$ cat config.mk
export PLATFORM = asap7
export DESIGN_NAME = i2s_sample_framer
export DESIGN_NICKNAME = d
export VERILOG_FILES = /design/src/rtl/i2s_sample_framer.sv
export SDC_FILE = /design/constraint.sdc
export NUM_CORES = 1
export LEC_CHECK = 0
export ABC_AREA = 1
export ABC_CLOCK_PERIOD_IN_PS = 380
export BUFFER_PORTS_ARGS = -buffer_cell BUFx2_ASAP7_75t_R
export CAP_MARGIN = 25
export CORE_MARGIN = 2
export CORE_UTILIZATION = 55
export CORNER = BC
export CTS_CLUSTER_DIAMETER = 40
export CTS_CLUSTER_SIZE = 8
export DETAILED_ROUTE_END_ITERATION = 8
export PLACE_DENSITY_LB_ADDON = 0.25
export SLEW_MARGIN = 5
export SYNTH_ARGS = -nofsm -noshare
export SYNTH_HDL_FRONTEND = slang
export SYNTH_SLANG_ARGS = --single-unit
$ cat constraint.sdc
# times in ps, capacitances in fF
create_clock -name clk -period 380 [get_ports clk]
set_input_delay 38 -clock clk [delete_from_list [all_inputs] [get_ports clk]]
set_output_delay 38 -clock clk [all_outputs]
set_load 0.5 [all_outputs]
$ cat src/rtl/i2s_sample_framer.sv
// i2s_sample_framer
//    Turns the word-complete strobes of an I2S receiver into stereo sample
//    pairs.  It watches sck and ws, which are asynchronous to clk, and waits
//    SETTLE_SCK bit-clock falling edges after each ws edge so that the
//    receiver's data_left / data_right words are stable.  It then captures
//    the upper SAMPLE_WIDTH bits of each word and queues {left, right} pairs
//    in a small FIFO that has a valid/ready read port.
//
// Ports
//    clk, rst_n               system clock, async active-low reset
//    sck, ws                  raw I2S bit clock / word select (asynchronous)
//    data_left, data_right    last completed receiver words (DATA_WIDTH)
//    out_valid, out_ready     FIFO head handshake
//    out_left, out_right      head pair, two's complement (SAMPLE_WIDTH)
//    out_mono                 floor((out_left + out_right) / 2)
//    level                    number of stored pairs
//    overflow, frame_err      sticky flags, cleared by clr_flags (set wins)
//
// state     | meaning
// ----------+-----------------------------------------------------------
// ALIGN     | after reset; ignore everything until the first ws rise
// SETTLE_L  | ws rose, left word finishing; count sck falls, then latch
// WAIT_FALL | left sample held; wait for ws fall
// SETTLE_R  | ws fell, right word finishing; count sck falls, then push
// WAIT_RISE | pair handed to FIFO; wait for next ws rise
module i2s_sample_framer #(
   parameter int DATA_WIDTH   = 32,
   parameter int SAMPLE_WIDTH = 24,
   parameter int FIFO_DEPTH   = 8,
   parameter int SETTLE_SCK   = 2
) (
   input  logic                          clk,
   input  logic                          rst_n,
   input  logic                          sck,
   input  logic                          ws,
   input  logic [DATA_WIDTH-1:0]         data_left,
   input  logic [DATA_WIDTH-1:0]         data_right,
   output logic                          out_valid,
   input  logic                          out_ready,
   output logic [SAMPLE_WIDTH-1:0]       out_left,
   output logic [SAMPLE_WIDTH-1:0]       out_right,
   output logic [SAMPLE_WIDTH-1:0]       out_mono,
   output logic [$clog2(FIFO_DEPTH):0]   level,
   output logic                          overflow,
   output logic                          frame_err,
   input  logic                          clr_flags
);

   localparam int PTR_W = $clog2(FIFO_DEPTH);
   localparam int LVL_W = $clog2(FIFO_DEPTH) + 1;
   localparam int CNT_W = $clog2(SETTLE_SCK + 1);

   typedef enum logic [2:0] {
      ALIGN     = 3'd0,
      SETTLE_L  = 3'd1,
      WAIT_FALL = 3'd2,
      SETTLE_R  = 3'd3,
      WAIT_RISE = 3'd4
   } state_t;

   // ------------------------------------------------------------------
   // Synchronizers and edge detect
   // ------------------------------------------------------------------
   logic [1:0] sck_sync_q, ws_sync_q;
   logic       sck_prev_q, ws_prev_q;
   logic [2:0] fill_q;
   logic       sck_fall, ws_rise, ws_fall;

   always_ff @(posedge clk or negedge rst_n) begin
      if (!rst_n) begin
         sck_sync_q <= '0;
         ws_sync_q  <= '0;
         sck_prev_q <= 1'b0;
         ws_prev_q  <= 1'b0;
         fill_q     <= '0;
      end else begin
         sck_sync_q <= {sck_sync_q[0], sck};
         ws_sync_q  <= {ws_sync_q[0], ws};
         sck_prev_q <= sck_sync_q[1];
         ws_prev_q  <= ws_sync_q[1];
         fill_q     <= {fill_q[1:0], 1'b1};
      end
   end

   // The pipeline resets to 0.  If ws is already high at release, the first
   // samples would look like a rise, so edges are masked until the pipeline
   // holds real samples.
   assign sck_fall = fill_q[2] &  sck_prev_q & ~sck_sync_q[1];
   assign ws_rise  = fill_q[2] & ~ws_prev_q  &  ws_sync_q[1];
   assign ws_fall  = fill_q[2] &  ws_prev_q  & ~ws_sync_q[1];

   // ------------------------------------------------------------------
   // Framing FSM
   // ------------------------------------------------------------------
   state_t                  state_q;
   logic [CNT_W-1:0]        cnt_q;
   logic [SAMPLE_WIDTH-1:0] left_q, right_q;
   logic                    push_q;
   logic                    frame_err_q;

   always_ff @(posedge clk or negedge rst_n) begin
      if (!rst_n) begin
         state_q     <= ALIGN;
         cnt_q       <= '0;
         left_q      <= '0;
         right_q     <= '0;
         push_q      <= 1'b0;
         frame_err_q <= 1'b0;
      end else begin
         push_q <= 1'b0;
         if (clr_flags) frame_err_q <= 1'b0;
         case (state_q)
            ALIGN: begin
               if (ws_rise) begin
                  state_q <= SETTLE_L;
                  cnt_q   <= CNT_W'(SETTLE_SCK);
               end
            end
            SETTLE_L: begin
               if (ws_rise) begin
                  frame_err_q <= 1'b1;
                  cnt_q       <= CNT_W'(SETTLE_SCK);
               end else if (ws_fall) begin
                  frame_err_q <= 1'b1;
                  state_q     <= WAIT_RISE;
               end else if (sck_fall) begin
                  if (cnt_q == CNT_W'(1)) begin
                     left_q  <= data_left[DATA_WIDTH-1 -: SAMPLE_WIDTH];
                     state_q <= WAIT_FALL;
                  end else begin
                     cnt_q <= cnt_q - CNT_W'(1);
                  end
               end
            end
            WAIT_FALL: begin
               if (ws_fall) begin
                  state_q <= SETTLE_R;
                  cnt_q   <= CNT_W'(SETTLE_SCK);
               end
            end
            SETTLE_R: begin
               if (ws_rise) begin
                  frame_err_q <= 1'b1;
                  state_q     <= SETTLE_L;
                  cnt_q       <= CNT_W'(SETTLE_SCK);
               end else if (ws_fall) begin
                  frame_err_q <= 1'b1;
                  state_q     <= WAIT_RISE;
               end else if (sck_fall) begin
                  if (cnt_q == CNT_W'(1)) begin
                     right_q <= data_right[DATA_WIDTH-1 -: SAMPLE_WIDTH];
                     push_q  <= 1'b1;
                     state_q <= WAIT_RISE;
                  end else begin
                     cnt_q <= cnt_q - CNT_W'(1);
                  end
               end
            end
            WAIT_RISE: begin
               if (ws_rise) begin
                  state_q <= SETTLE_L;
                  cnt_q   <= CNT_W'(SETTLE_SCK);
               end
            end
            default: state_q <= ALIGN;
         endcase
      end
   end

   assign frame_err = frame_err_q;

   // Receiver bits below the sample are intentionally discarded.
   generate
      if (DATA_WIDTH > SAMPLE_WIDTH) begin : g_lsb
         logic unused_lsbs;
         assign unused_lsbs = ^{data_left[DATA_WIDTH-SAMPLE_WIDTH-1:0],
                                data_right[DATA_WIDTH-SAMPLE_WIDTH-1:0]};
      end
   endgenerate

   // ------------------------------------------------------------------
   // Stereo-pair FIFO
   // ------------------------------------------------------------------
   logic [SAMPLE_WIDTH-1:0] mem_l [FIFO_DEPTH];
   logic [SAMPLE_WIDTH-1:0] mem_r [FIFO_DEPTH];
   logic [PTR_W-1:0]        wr_ptr_q, rd_ptr_q;
   logic [LVL_W-1:0]        level_q, level_d;
   logic                    overflow_q;
   logic                    full, pop, wr_en, ovf_evt;

   assign out_valid = (level_q != '0);
   assign full      = (level_q == LVL_W'(FIFO_DEPTH));
   assign pop       = out_valid & out_ready;
   // A pop in the same cycle frees the slot, so a full FIFO still accepts.
   assign wr_en     = push_q & (~full | pop);
   assign ovf_evt   = push_q & full & ~pop;

   always_comb begin
      level_d = level_q;
      case ({wr_en, pop})
         2'b10:   level_d = level_q + LVL_W'(1);
         2'b01:   level_d = level_q - LVL_W'(1);
         default: level_d = level_q;
      endcase
   end

   always_ff @(posedge clk or negedge rst_n) begin
      if (!rst_n) begin
         wr_ptr_q   <= '0;
         rd_ptr_q   <= '0;
         level_q    <= '0;
         overflow_q <= 1'b0;
      end else begin
         if (wr_en) wr_ptr_q <= wr_ptr_q + PTR_W'(1);
         if (pop)   rd_ptr_q <= rd_ptr_q + PTR_W'(1);
         level_q    <= level_d;
         overflow_q <= (overflow_q & ~clr_flags) | ovf_evt;
      end
   end

   always_ff @(posedge clk) begin
      if (wr_en) begin
         mem_l[wr_ptr_q] <= left_q;
         mem_r[wr_ptr_q] <= right_q;
      end
   end

   // Head is forced to zero when empty so stale storage never shows
   // (and outputs read zero during reset without resetting the array).
   logic signed [SAMPLE_WIDTH:0] mono_sum;

   assign out_left  = out_valid ? mem_l[rd_ptr_q] : '0;
   assign out_right = out_valid ? mem_r[rd_ptr_q] : '0;
   assign mono_sum  = $signed({out_left[SAMPLE_WIDTH-1], out_left})
                    + $signed({out_right[SAMPLE_WIDTH-1], out_right});
   assign out_mono  = mono_sum[SAMPLE_WIDTH:1];

   assign level    = level_q;
   assign overflow = overflow_q;

endmodule

Yosys cells after proc, flatten, opt, wreduce, memory -nomap -nowiden
Memory sizes are Yosys's and may differ from the RTL's. Cells that the tools add are included.

Output and inout bits: 79. Logic and storage cells: 104. Memories kept: 2. Bits of input ports: 70. Register bits after elaboration: 75. RAM bits: 384.

Memory list: mem_l (depth 8, bits a word 24, rd ports 1, clocked after Yosys merged registers in 0, wr ports 1, RTL line 184) `logic [SAMPLE_WIDTH-1:0] mem_l [FIFO_DEPTH];`; mem_r (depth 8, bits a word 24, rd ports 1, clocked after Yosys merged registers in 0, wr ports 1, RTL line 185) `logic [SAMPLE_WIDTH-1:0] mem_r [FIFO_DEPTH];`.

Add/sub/neg operators: 6. Reductions and logical operators: 10. Equal/unequal tests: 18. Bitwise logic cells: 21. Muxes and demuxes: 32.

Operators by type and width (count): $mux W24 (2); $mux W3 (10); $add A24 B24 Y25 (1); $mux W2 (6); $ne A3 B3 Y1 const B (4); $pmux W3 S4 (1); $and A1 B1 Y1 (11); $mux W1 (11); $reduce_and A5 Y1 (2); $ne A4 B4 Y1 const B (2); $not A1 Y1 (8); $pmux W4 S2 (1); $reduce_and A7 Y1 (1); $add A3 B1 Y3 const B (2); $eq A3 B2 Y1 const B (2); $pmux W2 S3 (1); $reduce_and A6 Y1 (1); $add A4 B1 Y4 const B (1); $eq A2 B1 Y1 const B (2); $eq A4 B4 Y1 const B (1); $ne A2 B2 Y1 const B (2); $reduce_bool A4 Y1 (1); $reduce_or A2 Y1 (2); $sub A4 B1 Y4 const B (1); other kinds (10) (11).

Logic depth before layout (Yosys ltp)
Gate-level depths: netlist of the first run.

Depth after elaboration: 6. Depth in mapped cells: 20. Mapped depth without buffers: 17.

Least setup slack after synthesis of the first run
OpenSTA, ideal clock, no wires.

Path kind: reg-to-output. Start: register rd_ptr_q[0]. End: output port out_mono[22]. Required time: 342.0 ps. Cell stages (with the launch flop): 18. Path buffers: 4. Arrival time: 315.5 ps. Setup slack: 26.5 ps. Cell sequence: DFFASRHQNx1 -> BUFx6f -> BUFx6f -> BUFx6f -> BUFx3 -> NOR2x1 -> OAI21x1 -> AOI21x1 -> OAI21x1 -> XNOR2x2 -> NAND2x1 -> NOR2x1 -> NAND2x1 -> NAND2x1 -> AOI21x1 -> OAI21x1 -> FAx1 -> INVx1.

Cells in the longest elaborated chain, start to end: 3. Elaborated cells between the ends (all ways): 5. Classes of those cells: add/sub (1); mux (2); memory (2).

RTL lines: start, declared (RTL line 186) `logic [PTR_W-1:0] wr_ptr_q, rd_ptr_q;`; start signal, assigned (RTL line 215) `if (pop) rd_ptr_q <= rd_ptr_q + PTR_W'(1);`; $mem_v2 Z8 W24 (on tied branches); $mux W24 (on tied branches) (RTL line 232, 233); $add A24 B24 Y25 * (RTL line 235) `+ $signed({out_right[SAMPLE_WIDTH-1], out_right});`; end, declared (RTL line 42) `output logic [SAMPLE_WIDTH-1:0] out_mono,`.

Mark *: on every way between the ends. The rest lies on a longest branch, timed or not.

Final worst setup path of the first run
Same ends and word-level chain as after synthesis.

==> results.json, run 1 <==
{
  "layout.cells.non_filler": 3616,
  "drc_errors": 0,
  "htree_levels": 3,
  "synthFlopType": "DFFHQNx1",
  "syn_area_per_cell_um2": 0.126,
  "synth_compound_area_share_pct": 30.6,
  "place_ws_ps": -7.80,
  "timing.hold.ws_ps": -0.528,
  "place_congestion": 0.579,
  "start_util_pct": 55.9,
  "dp.cells": 3334,
  "synthToLayoutAreaGrowth_pct": 17.6,
  "insertion_delay_ps": 73,
  "status": "finished with violations",
  "cts_root_buf": "BUFx8",
  "ys_top_cells_by_count": "AO21x1, NOR2x1, DFFHQNx1",
  "critPathRequiredTime_ps": 342,
  "cts_tree": "done",
  "skew_ps": 8.41,
  "synth_area_leader_cell": "DFFHQNx1",
  "powerDensity_nw_per_um2": 27000,
  "vias": 26700,
  "maxSlewViolCount": 0,
  "rsz0062_at_grt": "true",
  "fin_crit_sh_pct": 121,
  "overflow": 0,
  "cp_max_fo": 27,
  "core_um2": 652,
  "p_leak_nw": 277,
  "ios": 149,
  "reg2reg_slack_ps": 56,
  "finalSetupViolCount": 23,
  "post-dp-hpwl_um": 6100,
  "synth_cell_types": 43,
  "slew_headroom_pct": 60.1,
  "first_pass_iters": 4,
  "portBuffers": 132,
  "final_layout_size_suffix_gt1_share_pct": 25.7,
  "yosysTopAreaCellShare_pct": 30.7,
  "tightestPinTransition_ps": 128,
  "cp_cell_sequence": "BUFx6f > INVx5 > BUFx12f > OA21x2 > AOI211x1 > NOR2x2 > XNOR2x2 > NAND2x2 > NOR2x2 > INVx2 > OAI21x1 > AOI21x1 > OAI21x1 > FAx1 > INVx1 > BUFx3",
  "num_antenna_cells": 0,
  "syn-cell-area_um2": 365,
  "cts.path.max_buffers": 3,
  "fmax_mhz": 2180,
  "synth_warnings": 1,
  "worstSetupPathType": "flop to primary output",
  "finalNetCount": 3434,
  "grt_max_degree": 56,
  "yosysMostFrequentCell": "AO21x1",
  "yosys.area_share.simple_pct": 18.5,
  "yosysSeqAreaShare_pct": 38.5,
  "via_per_inst": 7.39,
  "async_flop_share_pct": 16.3,
  "finalWorstSetupSlack_ps": -78.3,
  "grt_pass1_wl_um": 13600,
  "max_stage_delay_ps": 48,
  "hold_viol": 1,
  "synth_comb_area_leader": "compound AO/OA/AOI/OAI gates",
  "ys_seq_elements": 459,
  "synth.top_cells.by_area": "DFFHQNx1, AO21x1, NOR2x1, OAI21x1, DFFASRHQNx1",
  "wl_um": 8940,
  "synth_adder_area_share_pct": 0.296,
  "die_height_um": 29.8,
  "netlist_instances": 2891,
  "final.fill_count": 3227,
  "drtIter0Drc": 531,
  "dieWidth_um": 29.8,
  "ant_nets": 0,
  "max-vdd-ir-drop_mv": 17.1,
  "wl_per_cell_um": 2.47,
  "slowest_stage": "DFFASRHQNx1",
  "min_period_ps": 458,
  "worst_setup_path_start_kind": "flop",
  "violations": "hold timing, setup timing",
  "cts.clk_slew.worst_paths_ps": 8,
  "numCtsBuffers": 67,
  "end_kind": "primary output",
  "max_cap_viol_count": 0,
  "grt_use_total_pct": 11.9,
  "clkSinkCount": 459,
  "dieArea_um2": 886,
  "synth-xor-area-share_pct": 2.70,
  "grt_pass1_vias": 24700,
  "arrival_ps": 420,
  "rows": 94,
  "worstHoldPathType": "primary input to async pin"
}
==> cell usage in the layout, fill, tap and decap left out, drive strengths merged, types with 5 or more instances in the layout <==
cell type and instances:
BUF 645, OA21 53, TIEHI 76, OA211 5, DFFHQN 384, NAND2 202, DFFASRHQN 75, XNOR2 18
OAI21 316, NOR3 10, NOR2 446, AND2 22, AOI21 159, AOI211 16, INV 313, AND3 47
XOR2 43, AO21 522
==> metrics by stage <==
| step | power (W) | hold WS [ps] | TNS, ps | util (%) | instance area [um^2] |
|---|---|---|---|---|---|
| floorplan | 0.00674 | 21.1 | 0 | - | 368 |
| global placement | 0.00879 | 31.3 | -7.10 | 59.6 | 389 |
| detailed placement | 0.00884 | 31.3 | -21.3 | 59.6 | 389 |
| CTS | 0.0116 | 0.0654 | -1276 | 65.6 | 428 |
| global route | 0.0120 | 0.548 | -1634 | 65.8 | 429 |
| finish | 0.0116 | -0.528 | -1302 | 65.8 | 429 |
==> path summary, 6_finish.rpt <==
check / end / cells past startpoint / startpoint
worst max-delay path: out_mono[22] / 16 / rd_ptr_q[0]
worst min-delay path: state_q[1] / 4 / rst_n
worst max register to register: mem_r[6][11] / 8 / level[2]
worst min register to register: sck_sync_q[1] / 1 / sck_sync_q[0]
max in group asynchronous: left_q[21] / 4 / rst_n
min in group clk: left_q[9] / 4 / data_left[17]
==> registers in the layout, summed over array words and instances, names as in the netlist <==
name	cells
sck_sync_q	2
wr_ptr_q	3
rd_ptr_q	3
mem_r	192
cnt_q	2
frame_err	1
level	4
right_q	24
ws_sync_q	2
overflow	1
ws_prev_q	1
sck_prev_q	1
state_q	3
fill_q	3
mem_l	192
push_q	1
left_q	24
==> area by class of cell <==
class | instances | area [um^2] | share of cell area, %
sequential | 459 | 140 | 32.7
clock inverter | 2 | 0.525 | 0.122
tap | 236 | 6.88 | 1.60
multi-input combinational | 1886 | 192 | 44.8
timing repair buffer | 558 | 49.5 | 11.5
inverter | 311 | 13.9 | 3.24
timing repair inverter | 1 | 0.102 | 0.0238
clock buffer | 87 | 22.2 | 5.19
tie | 76 | 3.32 | 0.775
==> critical path: cells and delay by family (launching register included) <==
kind            cells  cell delay [ps]
compound gates      5               83
xor+xnor            1               33
fa+ha+maj           1               34
buf+inv             6               84
flops               1               48
simple gates        3               44
==> report_power, final <==
| part | internal, W | leakage (nW) | switching, W | total (W) |
|---|---|---|---|---|
| clock network | 0.00161 | 22.2 | 0.000829 | 0.00244 |
| logic | 0.00341 | 191 | 0.00374 | 0.00715 |
| registers | 0.00186 | 63.9 | 0.000148 | 0.00201 |
| total | 0.00688 | 277 | 0.00472 | 0.0116 |
==> cells by family (layout without fill, tap and decap cells) <==
group           after synthesis  in the layout
compound gates             1082           1082
simple gates                737            737
buf+inv                     545            959
flops                       459            459
xor+xnor                     61             61
fa+ha+maj                     6              6
other cells                   1             76
==> per-layer routing <==
metal / vias to the layer above / wire, um / share of wire [%] / track usage [%]
M2: 14600 / 3170 / 35 / 27.3
M3: 1785 / 4460 / 50 / 25.0
M6: 0 / 0 / 0 / 0
M7: - / 0 / 0 / 0
M1: 10200 / - / - / -
M4: 182 / 1110 / 12 / 3.21
M5: 0 / 212 / 2.4 / 2.32
==> what timing repair did <==
item | 4_1_cts | 5_1_grt
pin swaps | 44 | 9
setup endpoints to repair | 24 | 24
cloned | 4 | 0
hold buffers | 156 | 0
endpoints found under the hold margin | 81 | 0
gates resized for setup | 52 | 7
setup buffers | 26 | 7
Note: power is estimated with default switching activity, not from simulation.
==> run 2, diff against run 1 <==
--- a/config.mk
+++ b/config.mk
@@ -10,7 +10,7 @@
 export BUFFER_PORTS_ARGS = -buffer_cell BUFx2_ASAP7_75t_R
 export CAP_MARGIN = 25
 export CORE_MARGIN = 2
-export CORE_UTILIZATION = 55
+export CORE_UTILIZATION = 35
 export CORNER = BC
 export CTS_CLUSTER_DIAMETER = 40
 export CTS_CLUSTER_SIZE = 8
==> results.json, run 2 (same netlist as run 1, synthesis figures left out) <==
{
  "core_um2": 1040,
  "place_ws_ps": -16.9,
  "max-vdd-ir-drop_mv": 21.3,
  "tightestPinTransition_ps": 137,
  "end_kind": "primary output",
  "final_cell_mix": "AO21x1, NOR2x1, DFFHQNx1",
  "critPathRequiredTime_ps": 342,
  "post-dp-hpwl_um": 6790,
  "cts.clk_slew.worst_paths_ps": 8,
  "worstHoldPathType": "primary input to async pin",
  "start_util_pct": 35.2,
  "overflow": 0,
  "worst_setup_path_start_kind": "flop",
  "drc_errors": 0,
  "power_frac_comb_pct": 62.4,
  "grt_max_degree": 79,
  "final_layout_size_suffix_gt1_share_pct": 27.4,
  "grt_use_total_pct": 8.72,
  "rows": 119,
  "wl_m3_um": 4570,
  "switchingPower_w": 0.00489,
  "portBuffers": 132,
  "powerDensity_nw_per_um2": 27400,
  "hold_viol": 0,
  "num_antenna_cells": 0,
  "finalWorstSetupSlack_ps": -74.8,
  "vias": 26800,
  "numCtsBuffers": 67,
  "place_congestion": 0.568,
  "violations": "setup timing",
  "wl_um": 9700,
  "via_per_inst": 7.16,
  "die_height_um": 36.3,
  "ant_nets": 0,
  "max_cap_viol_count": 0,
  "skew_ps": 8.39,
  "insertion_delay_ps": 76,
  "grt_pass1_vias": 23900,
  "drtIter0Drc": 381,
  "wl_m2_um": 4140,
  "cp_max_fo": 10,
  "swShare_pct": 40.7,
  "ios": 149,
  "cts_root_buf": "BUFx8",
  "tns_ps": -1168,
  "status": "finished with violations",
  "top_regs": "mem_l (192), mem_r (192)",
  "dieArea_um2": 1320,
  "clkSinkCount": 459,
  "min_period_ps": 455,
  "finalSetupViolCount": 22,
  "power_frac_seq_pct": 16.7,
  "dieWidth_um": 36.3,
  "rsz0062_at_grt": "true",
  "wl_per_cell_um": 2.60,
  "p_int_w": 0.00714,
  "final_common_cell": "AO21x1",
  "p_leak_nw": 285,
  "final.fill_count": 5356,
  "synthToLayoutAreaGrowth_pct": 20.3,
  "htree_levels": 3,
  "slew_headroom_pct": 57.2,
  "wl_m4_um": 822,
  "reg2reg_slack_ps": 66,
  "multi_input_area_um2": 193,
  "arrival_ps": 417,
  "p_clk_share_pct": 21.0,
  "final-seq-area_um2": 140,
  "cts_tree": "done",
  "first_pass_iters": 4,
  "cts.path.max_buffers": 3,
  "maxSlewViolCount": 0,
  "finalNetCount": 3488,
  "fmax_mhz": 2200,
  "grt_pass1_wl_um": 14300,
  "fin_crit_sh_pct": 120,
  "worstSetupPathType": "flop to primary output"
}
[run 2: changes by cell type in the layout (fill, tap and decap cells not counted), sizes merged]
cell	previous run	this run
BUF	645	701
INV	313	312
CKINVDC	1	4
[run 2: worst max-delay path, stage by stage, from the launching register on]
cell and delay (ps):
DFFASRHQNx1 51, BUFx6f 20, NOR2x2 15, INVx1 13
BUFx6f 18, OA21x2 19, AND3x1 19, NOR2x1 25
NAND2x1 26, AOI21x1 15, AOI21x1 14, INVx1 9
AOI21x1 10, OAI21x1 17, FAx1 33, INVx1 10
BUFx3 13
[run 2: layer usage]
metal  part of all wire (%)  vias to the layer above  GRT usage, %
M5                      1.7                        0          1.46
M1                        -                    10300             -
M7                        0                        -             0
M4                      8.5                      140          2.10
M6                        0                        0             0
M3                       47                     1161          17.3
M2                       43                    15200          21.6
[run 2: power groups by stage]
stage / clock (W) / combinational, W / sequential [W]
after detailed placement: 0 / 0.00709 / 0.00204
after floorplan: 0 / 0.00480 / 0.00193
after global routing: 0.00262 / 0.00785 / 0.00201
after CTS: 0.00255 / 0.00742 / 0.00201
after global placement: 0 / 0.00708 / 0.00205
final: 0.00252 / 0.00750 / 0.00200
[run 2: worst paths after layout]
path | start | end | depth (start not counted)
min | rst_n | state_q[1] | 4
max reg2reg | level[0] | mem_r[3][9] | 9
max in group asynchronous | rst_n | sck_prev_q | 4
max | rd_ptr_q[1] | out_mono[22] | 16
min reg2reg | fill_q[1] | fill_q[2] | 1
min in group clk | ws | ws_sync_q[0] | 5
[run 2: final cells by class]
cell class	instances	area share [%]
clock buffer	89	5.16
sequential	459	32.0
clock inverter	4	0.345
timing repair buffer	612	12.7
tie	76	0.757
timing repair inverter	1	0.0199
multi-input combinational	1886	43.9
tap	298	1.98
inverter	311	3.18
[run 2: timing repair]
| action | CTS | global route |
|---|---|---|
| resized for setup | 58 | 36 |
| pin swaps | 47 | 37 |
| hold buffers | 160 | 0 |
| setup buffers | 28 | 8 |
| setup endpoints to repair | 24 | 24 |
| cloned | 4 | 1 |
| hold endpoints to repair | 83 | 0 |
[run 2: through the flow]
| stage | hold slack [ps] | power [W] | util [%] | cell area [um^2] | cells |
|---|---|---|---|---|---|
| floorplan | 21.1 | 0.00674 | - | 368 | 2966 |
| global placement | 31.1 | 0.00912 | 38.2 | 396 | 3450 |
| detailed placement | 31.3 | 0.00913 | 38.2 | 396 | 3450 |
| CTS | 0.738 | 0.0120 | 42.2 | 437 | 3733 |
| global route | 4.06 | 0.0125 | 42.4 | 439 | 3736 |
| finish | 5.32 | 0.0120 | 42.4 | 439 | 3736 |
==> run 3, diff against run 2 <==
--- a/config.mk
+++ b/config.mk
@@ -6,7 +6,7 @@
 export NUM_CORES = 1
 export LEC_CHECK = 0
 export ABC_AREA = 1
-export ABC_CLOCK_PERIOD_IN_PS = 380
+export ABC_CLOCK_PERIOD_IN_PS = 485
 export BUFFER_PORTS_ARGS = -buffer_cell BUFx2_ASAP7_75t_R
 export CAP_MARGIN = 25
 export CORE_MARGIN = 2
==> constraint.sdc (replaced) <==
# times in ps, capacitances in fF
create_clock -name clk -period 485 [get_ports clk]
set_input_delay 48.5 -clock clk [delete_from_list [all_inputs] [get_ports clk]]
set_output_delay 48.5 -clock clk [all_outputs]
set_load 0.5 [all_outputs]
==> results.json, run 3 (same netlist as run 1, synthesis figures left out) <==
{
  "start_util_pct": 35.2,
  "rr_endpoint": "mem_l[1][21]",
  "wl_m2_um": 4230,
  "overflow": 0,
  "dieWidth_um": 36.3,
  "vias": 26100,
  "grt_pass1_wl_um": 14200,
  "arrival_ps": 433,
  "portBuffers": 132,
  "via_per_inst": 7.32,
  "htree_levels": 3,
  "critPathRequiredTime_ps": 437,
  "final_common_cell": "AO21x1",
  "dieArea_um2": 1320,
  "p_leak_nw": 270,
  "wl_per_cell_um": 2.75,
  "drc_errors": 0,
  "skew_ps": 8.10,
  "slew_headroom_pct": 33.5,
  "top_regs": "mem_l (192), mem_r (192)",
  "final_cell_mix": "AO21x1, NOR2x1, DFFHQNx1",
  "cts_root_buf": "BUFx8",
  "fin_crit_sh_pct": 99.3,
  "synthToLayoutAreaGrowth_pct": 16.2,
  "fmax_mhz": 2080,
  "place_congestion": 0.559,
  "grt_max_degree": 61,
  "ios": 149,
  "top_layer": "M5",
  "num_antenna_cells": 0,
  "first_pass_iters": 4,
  "cts_tree": "done",
  "final_layout_size_suffix_gt1_share_pct": 23.8,
  "min_period_ps": 482,
  "max-vdd-ir-drop_mv": 16.1,
  "numCtsBuffers": 67,
  "maxSlewViolCount": 0,
  "rows": 119,
  "finalSetupViolCount": 0,
  "finalNetCount": 3319,
  "powerDensity_nw_per_um2": 21200,
  "grt_pass1_vias": 23000,
  "hold_viol": 0,
  "end_kind": "primary output",
  "wl_m3_um": 4550,
  "grt_use_total_pct": 8.79,
  "ant_nets": 0,
  "cp_max_fo": 21,
  "die_height_um": 36.3,
  "timing.hold.ws_ps": 6.84,
  "post-dp-hpwl_um": 6270,
  "worst_setup_path_start_kind": "flop",
  "rr_worst_depth": 9,
  "tightestPinTransition_ps": 213,
  "reg2reg_slack_ps": 143,
  "worstSetupPathType": "flop to primary output",
  "clkSinkCount": 459,
  "reg2reg_from": "level[2]",
  "final.fill_count": 5221,
  "core_um2": 1040,
  "cts.clk_slew.worst_paths_ps": 8,
  "max_cap_viol_count": 0,
  "insertion_delay_ps": 75,
  "wl_m4_um": 886,
  "worstHoldPathType": "primary input to async pin",
  "rsz0062_at_grt": "true",
  "wl_um": 9820,
  "cts.path.max_buffers": 3,
  "tns_ps": 0,
  "drtIter0Drc": 472,
  "status": "completed"
}
## run 3: how the worst max path moves through the flow
stage,start,depth (start not counted),slack [ps],to
2_1_floorplan,rd_ptr_q[0],17,121,out_mono[22]
3_3_place_gp,rd_ptr_q[0],15,14,out_mono[22]
3_5_place_dp,rd_ptr_q[0],15,14,out_mono[22]
4_1_cts,rd_ptr_q[0],19,-4,out_mono[22]
5_1_grt,rd_ptr_q[0],17,-21,out_mono[22]
6_report,rd_ptr_q[0],16,3,out_mono[22]
## run 3: where the power goes
group	internal [W]	leakage, nW	total (W)	switching [W]
combinational	0.00247	183	0.00546	0.00299
sequential	0.00145	63.9	0.00157	0.000116
clock	0.00127	22.7	0.00196	0.000684
## run 3: layer usage
layer	GRT usage, %	up-vias
M4	2.02	133
M7	0	-
M5	1.35	0
M3	17.1	1255
M2	22.4	14700
M6	0	0
M1	-	9956
## run 3: cell type report
type / count / area (um^2) / area share [%]
Clock buffer: 86 / 22.2 / 5.23
Tie cell: 76 / 3.32 / 0.784
Timing Repair inverter: 1 / 0.117 / 0.0275
Inverter: 311 / 14.0 / 3.30
Timing Repair Buffer: 443 / 40.6 / 9.58
Sequential cell: 459 / 140 / 33.1
Tap cell: 298 / 8.69 / 2.05
Multi-Input combinational cell: 1886 / 193 / 45.6
Clock inverter: 5 / 1.43 / 0.337
## run 3: worst max-delay path, stage by stage, from the launching register on
cell and delay [ps]:
DFFASRHQNx1 48, BUFx6f 20, BUFx6f 15, BUFx10 20, AO21x1 22, AO21x1 17, AOI21x1 10, OAI21x1 20
XOR2x2 37, NOR2x1 12, AOI21x1 14, OAI21x1 11, AOI21x1 14, OAI21x1 17, FAx1 34, INVx1 10
BUFx3 13
## run 3: timing repair
action,in CTS,in global routing
hold buffers,105,0
pin swaps,81,49
resized for setup,99,24
setup endpoints to repair,20,10
cloned,16,3
hold endpoints to repair,52,0
setup buffers,92,28
## run 3: metrics by stage
| stage | cell area [um^2] | power (W) | setup WS, ps | util (%) | instances |
|---|---|---|---|---|---|
| floorplan | 368 | 0.00528 | 121 | - | 2966 |
| global placement | 374 | 0.00619 | 14.4 | 36.1 | 3233 |
| detailed placement | 374 | 0.00619 | 13.5 | 36.1 | 3233 |
| CTS | 421 | 0.00884 | -3.51 | 40.6 | 3537 |
| global route | 424 | 0.00932 | -20.7 | 40.9 | 3565 |
| finish | 424 | 0.00899 | 3.37 | 40.9 | 3565 |
